**src/rtl/tick_divider_bank.sv**
```systemverilog
// tick_divider_bank: bank of independent programmable tick dividers.
// Each channel emits a 1-cycle tick enable every N cycles plus a registered
// square wave (high ceil(N/2), low floor(N/2)). N is rewritten through a
// valid/ready port; a new N on a running channel waits for the period boundary.
module tick_divider_bank #(
   parameter  int unsigned CHANNELS    = 4,
   parameter  int unsigned WIDTH       = 16,
   parameter  int unsigned DEFAULT_DIV = 2080,
   localparam int unsigned CW          = (CHANNELS > 1) ? $clog2(CHANNELS) : 1
) (
   input  logic                clock,
   input  logic                reset_n,
   input  logic                cfg_valid,
   output logic                cfg_ready,
   input  logic [CW-1:0]       cfg_chan,
   input  logic [WIDTH-1:0]    cfg_div,
   output logic                cfg_err,
   input  logic [CHANNELS-1:0] enable,
   output logic [CHANNELS-1:0] tick,
   output logic [CHANNELS-1:0] square
);

   localparam int unsigned      NSLOT   = 1 << CW;
   localparam logic [CW:0]      CH_LIM  = (CW + 1)'(CHANNELS);
   localparam logic [WIDTH-1:0] DIV_RST = WIDTH'(DEFAULT_DIV);

   if (DEFAULT_DIV == 0 || (64'(DEFAULT_DIV) >> WIDTH) != 64'd0) begin : g_bad_default
      $error("tick_divider_bank: DEFAULT_DIV must be in 1 .. 2**WIDTH-1");
   end

   logic [CHANNELS-1:0] pend_vec;
   logic [NSLOT-1:0]    pend_slot;
   logic                chan_ok;
   logic                accept;
   logic                wr_ok;
   logic                cfg_err_q, cfg_err_d;

   // Config port decode; out-of-range channels read as "ready" so the error is reported
   always_comb begin
      pend_slot                 = '0;
      pend_slot[CHANNELS-1:0]   = pend_vec;
      chan_ok                   = ({1'b0, cfg_chan} < CH_LIM);
      cfg_ready                 = chan_ok ? ~pend_slot[cfg_chan] : 1'b1;
      accept                    = cfg_valid & cfg_ready;
      wr_ok                     = accept & chan_ok & (cfg_div != '0);
      cfg_err_d                 = accept & ~wr_ok;
   end

   // Error pulse for a write that was accepted but rejected
   always_ff @(posedge clock) begin
      if (!reset_n) begin
         cfg_err_q <= 1'b0;
      end else begin
         cfg_err_q <= cfg_err_d;
      end
   end

   assign cfg_err = cfg_err_q;

   for (genvar gi = 0; gi < CHANNELS; gi++) begin : g_ch
      logic [WIDTH-1:0] cnt_q, cnt_d;
      logic [WIDTH-1:0] act_q, act_d;
      logic [WIDTH-1:0] pdiv_q, pdiv_d;
      logic             pend_q, pend_d;
      logic             tick_q, tick_d;
      logic             square_q, square_d;
      logic             wr;
      logic             wrap;
      logic [WIDTH-1:0] cnt_nxt;
      logic [WIDTH:0]   half;

      assign wr      = wr_ok && (cfg_chan == CW'(gi));
      assign wrap    = (cnt_q == act_q - WIDTH'(1));
      assign cnt_nxt = wrap ? '0 : cnt_q + WIDTH'(1);
      // One extra bit keeps (N+1)/2 exact when N is all ones
      assign half    = ({1'b0, act_q} + (WIDTH + 1)'(1)) >> 1;

      // Next state: count while enabled, park at phase zero while disabled
      always_comb begin
         cnt_d    = '0;
         act_d    = act_q;
         pdiv_d   = pdiv_q;
         pend_d   = pend_q;
         tick_d   = 1'b0;
         square_d = 1'b0;
         if (enable[gi]) begin
            cnt_d    = cnt_nxt;
            tick_d   = wrap;
            square_d = ({1'b0, cnt_nxt} < half);
            if (wrap && pend_q) begin
               act_d  = pdiv_q;
               pend_d = 1'b0;
            end
            // wr implies pend_q==0 (port not ready otherwise), so no clash with the apply above
            if (wr) begin
               pdiv_d = cfg_div;
               pend_d = 1'b1;
            end
         end else begin
            if (pend_q) begin
               act_d  = pdiv_q;
               pend_d = 1'b0;
            end else if (wr) begin
               act_d = cfg_div;
            end
         end
      end

      // Channel state register
      always_ff @(posedge clock) begin
         if (!reset_n) begin
            cnt_q    <= '0;
            act_q    <= DIV_RST;
            pdiv_q   <= '0;
            pend_q   <= 1'b0;
            tick_q   <= 1'b0;
            square_q <= 1'b0;
         end else begin
            cnt_q    <= cnt_d;
            act_q    <= act_d;
            pdiv_q   <= pdiv_d;
            pend_q   <= pend_d;
            tick_q   <= tick_d;
            square_q <= square_d;
         end
      end

      assign tick[gi]     = tick_q;
      assign square[gi]   = square_q;
      assign pend_vec[gi] = pend_q;
   end

endmodule
```
**config.mk**
```make
export PLATFORM = asap7
export DESIGN_NAME = tick_divider_bank
export DESIGN_NICKNAME = d
export VERILOG_FILES = /design/src/rtl/tick_divider_bank.sv
export SDC_FILE = /design/constraint.sdc
export NUM_CORES = 1
export LEC_CHECK = 0
export BUFFER_PORTS_ARGS = -buffer_cell BUFx2_ASAP7_75t_R
export CAP_MARGIN = 20
export CORE_ASPECT_RATIO = 1.5
export CORE_MARGIN = 0.75
export CORE_UTILIZATION = 55
export CORNER = BC
export CTS_CLUSTER_SIZE = 16
export DETAILED_ROUTE_END_ITERATION = 12
export PLACE_DENSITY = 0.85
export SLEW_MARGIN = 20
export SYNTH_ARGS = -nofsm -noshare
export SYNTH_HDL_FRONTEND = slang
export SYNTH_SLANG_ARGS = --single-unit
```
**constraint.sdc**
```tcl
# times in ps, capacitances in fF
create_clock -name clock -period 654 [get_ports clock]
set_input_delay 196.2 -clock clock [delete_from_list [all_inputs] [get_ports clock]]
set_output_delay 196.2 -clock clock [all_outputs]
set_load 3 [all_outputs]
```
==> flow_summary.ini, run 1 <==
[outcome]
status = finished clean

[final_layout]
antenna_cells = 0
final_nets = 1938
filler_cell_count = 2111
finalCoreUtilization = 0.555
flow.area_growth_from_synthesis_pct = -0.107
ratio_of_cells_with_drive_above_1_in_the_final_layout = 0.334

[logic_synthesis]
synth-async-reset-ratio = 0
yosysSeqAreaShare = 0.244
syn-instance-count = 2038
yosysTopAreaCellShare = 0.244
synth_top_flop_cell = DFFHQNx1_ASAP7_75t_R
synthDominantAreaCellType = DFFHQNx1_ASAP7_75t_R
syn-cell-area_um2 = 245
ys_ff_latch = 205
postSynthNetCount = 2063
yosysWarnings = 1
netlist-cell-type-count = 48
syn_area_per_cell_um2 = 0.120
synth_top_area_cells = DFFHQNx1_ASAP7_75t_R, NAND2x1_ASAP7_75t_R, OA211x2_ASAP7_75t_R, XNOR2x2_ASAP7_75t_R, AO21x1_ASAP7_75t_R

[grt]
grt_max_degree = 76
globalRouteOverflowTotal = 0
grt_pass1_vias = 16061
grt_use_total = 0.107
grt_first_pass_wirelength_um = 7410

[power_and_ir_drop]
p_int_uw = 789
pwr_density_cell_nw_per_um2 = 4350
power.sequential.fraction = 0.481
total_leakage_power_uw = 0.172
max_vdd_drop_mv = 2.18
clock_power_share = 0.371
share_comb_of_total_power = 0.148
sw_frac_of_total = 0.258
p_sw_uw = 274

[setup_path]
worst-setup-path-type = in -> out
critical_path_arrival_ps = 292
critPathMostFrequentCell = BUFx2_ASAP7_75t_R
slowest_stage = OA211x2_ASAP7_75t_R
critical_path_start_type = input port
crit_path_end_kind = output port
worst_ep_required_time_ps = 458
regToRegEndpoint = g_ch[3].square_q
worst-r2r-cell-count = 11
highest_cell_delay_on_the_worst_timing_path_ps = 26
worst-r2r-setup-slack_ps = 202
timing.critical_path.cells = BUFx2 -> NAND2x1 -> OA211x2 -> INVx1 -> OA21x2 -> BUFx2
critical_path_peak_fanout = 8
worstReg2RegStart = g_ch[3].act_q[1]

[run]
max_cap_viol_count = 0

[clocking]
clk_pin_slew_worst_paths_ps = 16
clock_latency_ps = 67
cts_hold_buffers = 0
cts_max_level = 1
cts_sinks = 205
post_cts_resized = 0
post-cts-setup-buffers = 0
ctsLongestPathBuffers = 3
tritoncts.num_buffers = 16
clock-root-buffer = BUFx8_ASAP7_75t_R
clock_tree_from_tritoncts = done

[placement]
detailedPlacementHpwl_um = 3380
place.gp.congestion = 0.563
numPortBuffers = 34

[hold_path]
worstHoldStart = g_ch[2].pdiv_q[11]
timing.hold.worst_endpoint = g_ch[2].act_q[11]
min_delay_path_depth = 3
timing.hold.worst.class = reg -> reg

[detailed_routing]
via_count = 17214
number_of_design_rule_violations_left_by_the_first_detailed_router_iteration = 448
drc_errors = 0
route.final.wire_length_um = 4580
route.detailed.wl_per_inst_um = 2.18
drt_pass1_iterations = 4
post_drt_via_cell_ratio = 8.18
antenna_left = 0

[sta]
period_utilization_post_route = 0.747
finClkSkew_ps = 7.25
timing.final.setup_violations = 0
final.min_clock_period_ps = 489
final-hold-violation-count = 0
max_freq_mhz = 2050
grt_setup_unrepaired = false
fin_setup_tns_ps = 0
hold_slack_ps = 54.4
slew_headroom = 0.309
worst_slew_pin_slew_ps = 221
maxSlewViolCount = 0

[floorplan]
boundaryPins = 35
fp.dieH_um = 27.3
die_w_um = 18.7
core.rowCount = 95
die_area_um2 = 512
start_util = 0.555
core_area_um2 = 440
==> cell usage after synthesis (all sizes together), types with 47 or more instances <==
cell / number
BUF: 179
OA211: 159
INV: 126
NAND2: 220
XOR2: 69
OA21: 52
OR3: 93
AND3: 103
AND2: 105
DFFHQN: 205
AO21: 140
XNOR2: 120
NOR2: 111
OR2: 47
==> worst max-delay path: cells and delay by family <==
family	cells	cell delay, ps
buffers and inverters	3	42
AOI/OAI and AO/OA	2	44
and+or+nand+nor	1	8
==> cell usage in the layout, fill, tap and decap left out, types with 14 or more instances in the layout <==
master and count:
OR4x1_ASAP7_75t_R 37, AO221x1_ASAP7_75t_R 15, BUFx16f_ASAP7_75t_R 14, AND4x1_ASAP7_75t_R 43, NOR2x1_ASAP7_75t_R 111, OR2x2_ASAP7_75t_R 47, OA21x2_ASAP7_75t_R 52, OAI21x1_ASAP7_75t_R 37
NAND2x1_ASAP7_75t_R 219, DFFHQNx1_ASAP7_75t_R 205, BUFx2_ASAP7_75t_R 35, AOI21x1_ASAP7_75t_R 27, XNOR2x2_ASAP7_75t_R 115, AND5x1_ASAP7_75t_R 23, AND2x2_ASAP7_75t_R 104, XOR2x2_ASAP7_75t_R 69
OR5x1_ASAP7_75t_R 23, AND3x1_ASAP7_75t_R 103, OR3x1_ASAP7_75t_R 90, AO21x1_ASAP7_75t_R 140, OA211x2_ASAP7_75t_R 159, INVx1_ASAP7_75t_R 125, NAND3x1_ASAP7_75t_R 20
==> worst max-delay path by stage <==
stage                                   end  slack [ps]        start
final                             cfg_ready         165  cfg_chan[1]
after detailed placement   g_ch[3].act_q[5]         139   cfg_div[0]
after floorplan                   cfg_ready         185  cfg_chan[1]
after global placement    g_ch[3].act_q[11]         146   cfg_div[0]
after CTS                         cfg_ready         167  cfg_chan[1]
after global routing              cfg_ready         163  cfg_chan[1]
==> cell type report <==
cell class,instances,area (um2),area share
Clock buffer,19,5.21,0.0213
Sequential cell,205,59.8,0.245
Timing Repair Buffer,36,2.65,0.0109
Tap cell,190,5.54,0.0227
Multi-Input combinational cell,1528,166,0.678
Inverter,126,5.54,0.0227
==> metal layers <==
metal / GRT usage / up-vias / routed length (um)
M1: - / 6857 / -
M2: 0.219 / 9540 / 1580
M3: 0.263 / 750 / 2640
M4: 0.0108 / 67 / 286
M5: 0.0188 / 0 / 82
M6: 0 / 0 / 0
M7: 0 / - / 0
==> state kept, by name (all words and copies together) (netlist names) <==
signal / cells
g_ch.square_q: 4
g_ch.pdiv_q: 64
g_ch.cnt_q: 64
g_ch.pend_q: 4
cfg_err: 1
g_ch.tick_q: 4
g_ch.act_q: 64
==> power groups by stage <==
stage | Combinational (uW) | Sequential [uW] | Clock [uW]
after floorplan | 154 | 512 | 0
after global placement | 153 | 526 | 0
after detailed placement | 155 | 526 | 0
after CTS | 156 | 512 | 396
after global routing | 163 | 513 | 410
final | 157 | 512 | 394
==> metrics by stage <==
step	cells	instance area, um2	setup WS, ps	total power, uW
6_report	2104	244	165	1060
5_1_grt	2104	244	163	1090
4_1_cts	2104	244	167	1060
3_5_place_dp	2085	239	139	681
3_3_place_gp	2085	239	146	679
2_1_floorplan	2038	245	185	666
==> cell families after synthesis <==
group	synth area share
AOI/OAI and AO/OA	0.225
xor gates and xnor gates	0.124
adders and majority gates	0.00376
buffers and inverters	0.0785
DFF	0.244
and+or+nand+nor	0.324
(Power assumes the default switching activity.)
==> run 2: changes to the inputs <==
PLACE_DENSITY = 0.87   (was 0.85)
clock period = 410 ps   (was 654 ps; I/O delays follow)
==> run 2 against run 1 <==
Clock skew decreased by 1.2 ps. Register-to-register slack worse by 160 ps. Hold slack improved by 0.64 ps. Largest power group unchanged. Via count rose by 1.8%. Combinational power grew 71%. Critical path depth up 5. Global-route usage grew 0.32 points. Final area increased by 2.3%. Sequential power up 57%. Cell count increased by 2.9%. First-iteration DRC count increased by 63%. Non-clock buffer count increased by 62.
==> flow_summary.ini, run 2 (synthesis results as in run 1) <==
[outcome]
status = finished clean

[sta]
grt_setup_unrepaired = false
hold_slack_ps = 55.0
worst_slew_pin_slew_ps = 103
period_utilization_post_route = 0.896
max_freq_mhz = 2720
final-hold-violation-count = 0
finClkSkew_ps = 6.01
slew_headroom = 0.677
maxSlewViolCount = 0
final.min_clock_period_ps = 367
setup_ws_ps = 42.8
timing.final.setup_violations = 0
fin_setup_tns_ps = 0

[hold_path]
timing.hold.worst.class = reg -> reg
min_delay_path_depth = 1

[clocking]
clk_pin_slew_worst_paths_ps = 11
cts_hold_buffers = 0
post-cts-setup-buffers = 0
clock_latency_ps = 64
ctsLongestPathBuffers = 3
cts_max_level = 1
clock-root-buffer = BUFx8_ASAP7_75t_R
clock_tree_from_tritoncts = done
cts_sinks = 205
tritoncts.num_buffers = 16
post_cts_resized = 0

[grt]
grt_max_degree = 58
grt_pass1_vias = 16220
globalRouteOverflowTotal = 0
grt_use_total = 0.111
grt_first_pass_wirelength_um = 7580

[detailed_routing]
route.detailed.wl_per_inst_um = 2.18
drt_pass1_iterations = 4
antenna_left = 0
wl_m4_um = 304
route.m3.wl_um = 2720
number_of_design_rule_violations_left_by_the_first_detailed_router_iteration = 729
via_count = 17526
drc_errors = 0
route.final.wire_length_um = 4710
route.layer.m2.wl_um = 1580
post_drt_via_cell_ratio = 8.10

[floorplan]
core.rowCount = 95
boundaryPins = 35
die_w_um = 18.7
start_util = 0.555
fp.dieH_um = 27.3
core_area_um2 = 440
die_area_um2 = 512

[placement]
place.gp.congestion = 0.584
minimum_setup_slack_after_placement_ps = 37.4
detailedPlacementHpwl_um = 3530
numPortBuffers = 34

[final_layout]
flow.area_growth_from_synthesis_pct = 2.18
antenna_cells = 0
largest_registers = g_ch.act_q x64, g_ch.cnt_q x64, g_ch.pdiv_q x64
finalCoreUtilization = 0.567
layout.cells.most_common = NAND2x1_ASAP7_75t_R
final_nets = 2000
ratio_of_cells_with_drive_above_1_in_the_final_layout = 0.354
commonest_cells_after_routing_fill_and_taps_aside = NAND2x1_ASAP7_75t_R, DFFHQNx1_ASAP7_75t_R, OA211x2_ASAP7_75t_R

[setup_path]
worst-r2r-setup-slack_ps = 43
path_delay_family = simple AND/OR/NAND/NOR gates
critical_path.endpoint = g_ch[3].square_q
highest_cell_delay_on_the_worst_timing_path_ps = 54
crit_path_start = g_ch[3].act_q[3]
critical_path_start_type = flop
critical_path_arrival_ps = 422
worst-r2r-cell-count = 11
worstReg2RegStart = g_ch[3].act_q[3]
worst_ep_required_time_ps = 465
worst-setup-path-type = reg -> reg
regToRegEndpoint = g_ch[3].square_q
worstPathBufferInverterCount = 0
crit_path_end_kind = flop
timing.critical_path.cells = AND5x2 -> AND3x1 -> XNOR2x2 -> OR5x1 -> OR5x1 -> OA211x2 -> OR4x1 -> AO32x1 -> AND2x2 -> AOI211x1 -> OA21x2
critical_path_peak_fanout = 10
worstSetupPathDepth = 11
slowest_stage = DFFHQNx1_ASAP7_75t_R
critPathMostFrequentCell = OR5x1_ASAP7_75t_R

[power_and_ir_drop]
max_vdd_drop_mv = 3.17
pwr_density_cell_nw_per_um2 = 6860
report.power.total_uw = 1710
total_leakage_power_uw = 0.180

[run]
max_cap_viol_count = 0
==> run 2: cell types whose count changed in the layout (fill, tap and decap cells not counted) <==
cell,delta
BUFx12_ASAP7_75t_R,+1
BUFx2_ASAP7_75t_R,-1
BUFx3_ASAP7_75t_R,+60
BUFx4f_ASAP7_75t_R,-1
BUFx6f_ASAP7_75t_R,+2
==> run 2: final cells by class <==
type	count	area (um2)
well taps	190	5.54
clock buffers	18	5.25
inverters	126	5.54
flip-flops and latches	205	59.8
fillers	2132	191
multi-input cells	1528	166
repair buffers	98	8.19
==> run 2: routing by layer <==
layer  track usage  share of wire  vias up
M4          0.0115          0.064       81
M3           0.270           0.58      738
M7               0              0        -
M6               0              0        0
M5          0.0215          0.023        0
M1               -              -     6981
M2           0.224           0.33     9726
==> run 2: where the power goes <==
part           leakage [uW]  switching (uW)  internal (uW)
sequential           0.0334            23.0            782
combinational         0.142             140            130
clock               0.00525             280            359
==> run 2: how the worst min path moves through the flow <==
stage	start	end
finish	g_ch[1].cnt_q[0]	g_ch[1].cnt_q[0]
detailed placement	g_ch[1].cnt_q[0]	g_ch[1].cnt_q[0]
global placement	g_ch[1].cnt_q[0]	g_ch[1].cnt_q[0]
floorplan	g_ch[1].cnt_q[0]	g_ch[1].cnt_q[0]
global route	g_ch[1].cnt_q[0]	g_ch[1].cnt_q[0]
CTS	g_ch[1].cnt_q[0]	g_ch[1].cnt_q[0]
==> run 2: per-stage QoR <==
stage | area, um2 | std cells
after floorplan | 245 | 2038
after global placement | 245 | 2147
after detailed placement | 245 | 2147
after CTS | 250 | 2165
after global routing | 250 | 2165
final | 250 | 2165
==> run 3: changes to the inputs <==
GPL_ROUTABILITY_DRIVEN = 0   (was not set)
PLACE_DENSITY = 0.76   (was 0.87)
==> run 3 against run 2 <==
Cell count grew 0.42%. Sequential share of layout area decreased by 0.086 points. Count of clock-buffer cells in the layout is the same. Worst setup slack worse by 2.4 ps. Die area stayed put. Largest power group unchanged.
==> flow_summary.ini, run 3 (synthesis results as in run 1) <==
[floorplan]
die_area_um2 = 512
fp.dieH_um = 27.3
core.rowCount = 95
boundaryPins = 35
die_w_um = 18.7
start_util = 0.555
core_area_um2 = 440

[clocking]
clock-root-buffer = BUFx8_ASAP7_75t_R
clock_tree_from_tritoncts = done
clk_pin_slew_worst_paths_ps = 21
post-cts-setup-buffers = 0
cts_max_level = 1
clock_latency_ps = 68
ctsLongestPathBuffers = 3
tritoncts.num_buffers = 16
cts_sinks = 205
cts_hold_buffers = 0
post_cts_resized = 0

[detailed_routing]
antenna_left = 0
drt_pass1_iterations = 5
route.final.wire_length_um = 4700
route.layer.m2.wl_um = 1670
route.detailed.wl_per_inst_um = 2.16
number_of_design_rule_violations_left_by_the_first_detailed_router_iteration = 442
wl_m4_um = 273
via_count = 17343
post_drt_via_cell_ratio = 7.98
drc_errors = 0
route.m3.wl_um = 2630

[final_layout]
ratio_of_cells_with_drive_above_1_in_the_final_layout = 0.357
register_area_um2 = 59.8
flow.area_growth_from_synthesis_pct = 2.55
combined_area_of_the_multi_input_logic_cells_um2 = 166
postLayoutCellArea_um2 = 251
antenna_cells = 0
largest_registers = g_ch.act_q x64, g_ch.cnt_q x64, g_ch.pdiv_q x64
commonest_cells_after_routing_fill_and_taps_aside = NAND2x1_ASAP7_75t_R, DFFHQNx1_ASAP7_75t_R, OA211x2_ASAP7_75t_R
filler_cell_count = 2342
layout.cells.most_common = NAND2x1_ASAP7_75t_R
final_nets = 2009

[grt]
grt_first_pass_wirelength_um = 7550
grt_max_degree = 104
globalRouteOverflowTotal = 0
grt_pass1_vias = 16090
grt_use_total = 0.110

[run]
max_cap_viol_count = 0

[setup_path]
path_delay_family = simple AND/OR/NAND/NOR gates
worst-setup-path-type = reg -> reg
critical_path_arrival_ps = 425
worst_ep_required_time_ps = 465
timing.critical_path.cells = AND4x1 -> AND4x1 -> XNOR2x2 -> AND5x1 -> AND5x2 -> OR5x1 -> NAND2x1 -> OR4x1 -> OA211x2 -> AOI21x1 -> OA211x2
slowest_stage = AND4x1_ASAP7_75t_R
critical_path_start_type = flop
worstPathBufferInverterCount = 0
highest_cell_delay_on_the_worst_timing_path_ps = 57
crit_path_end_kind = flop
critical_path_peak_fanout = 18

[sta]
final-hold-violation-count = 0
setup_ws_ps = 40.4
slew_headroom = 0.661
final.min_clock_period_ps = 370
timing.final.setup_violations = 0
fin_setup_tns_ps = 0
maxSlewViolCount = 0
finClkSkew_ps = 8.99
worst_slew_pin_slew_ps = 108
max_freq_mhz = 2710
period_utilization_post_route = 0.901
grt_setup_unrepaired = false

[power_and_ir_drop]
total_leakage_power_uw = 0.182
pwr_density_cell_nw_per_um2 = 6830
max_vdd_drop_mv = 3.13

[placement]
dpl-instance-area_um2 = 246
minimum_setup_slack_after_placement_ps = 25.9
detailedPlacementHpwl_um = 3520
numPortBuffers = 34

[hold_path]
timing.hold.worst.class = reg -> reg

[outcome]
status = finished clean
==> run 3: changes by cell type in the layout (fill, tap and decap cells not counted) <==
cell / previous run / this run
BUFx3_ASAP7_75t_R: 62 / 69
BUFx6f_ASAP7_75t_R: 2 / 4
==> run 3: through the flow <==
step	utilization	total power [uW]	hold WS (ps)	instances
after global placement	0.558	1090	53.4	2156
after detailed placement	0.558	1100	54.4	2156
after global routing	0.569	1750	53.8	2174
after floorplan	-	1060	52.1	2038
final	0.569	1710	52.3	2174
after CTS	0.569	1720	54.4	2174
==> run 3: path summary, 6_finish.rpt <==
kind                      startpoint           endpoint  slack, ps  depth (start not counted)
setup reg to reg    g_ch[2].act_q[2]   g_ch[2].square_q         40                         11
setup / recovery    g_ch[2].act_q[2]   g_ch[2].square_q         40                         11
hold / removal    g_ch[1].pdiv_q[11]  g_ch[1].act_q[11]         52                          3
hold reg to reg   g_ch[1].pdiv_q[11]  g_ch[1].act_q[11]         52                          3
==> run 3: where the power goes <==
group          switching, uW  leakage, uW  internal (uW)
Clock                    278      0.00525            359
Sequential              23.0       0.0334            782
Combinational            139        0.143            131
==> run 3: layer usage <==
| metal | part of all wire | global-route usage | up-vias |
|---|---|---|---|
| M6 | 0 | 0 | 0 |
| M1 | - | - | 6998 |
| M5 | 0.027 | 0.0250 | 0 |
| M2 | 0.36 | 0.230 | 9639 |
| M7 | 0 | 0 | - |
| M3 | 0.56 | 0.261 | 630 |
| M4 | 0.058 | 0.0114 | 76 |
==> run 3: worst min-delay path, delay by kind of cell, from the launching register on <==
kind / cells / cell delay (ps)
flops: 1 / 40
compound gates: 2 / 26
simple gates: 1 / 7
==> run 3: final cells by class <==
type | instances | share of cell area
clock buffer | 18 | 0.0209
inverter | 126 | 0.0221
sequential | 205 | 0.238
timing repair buffer | 107 | 0.0363
tap | 190 | 0.0221
multi-input combinational | 1528 | 0.660
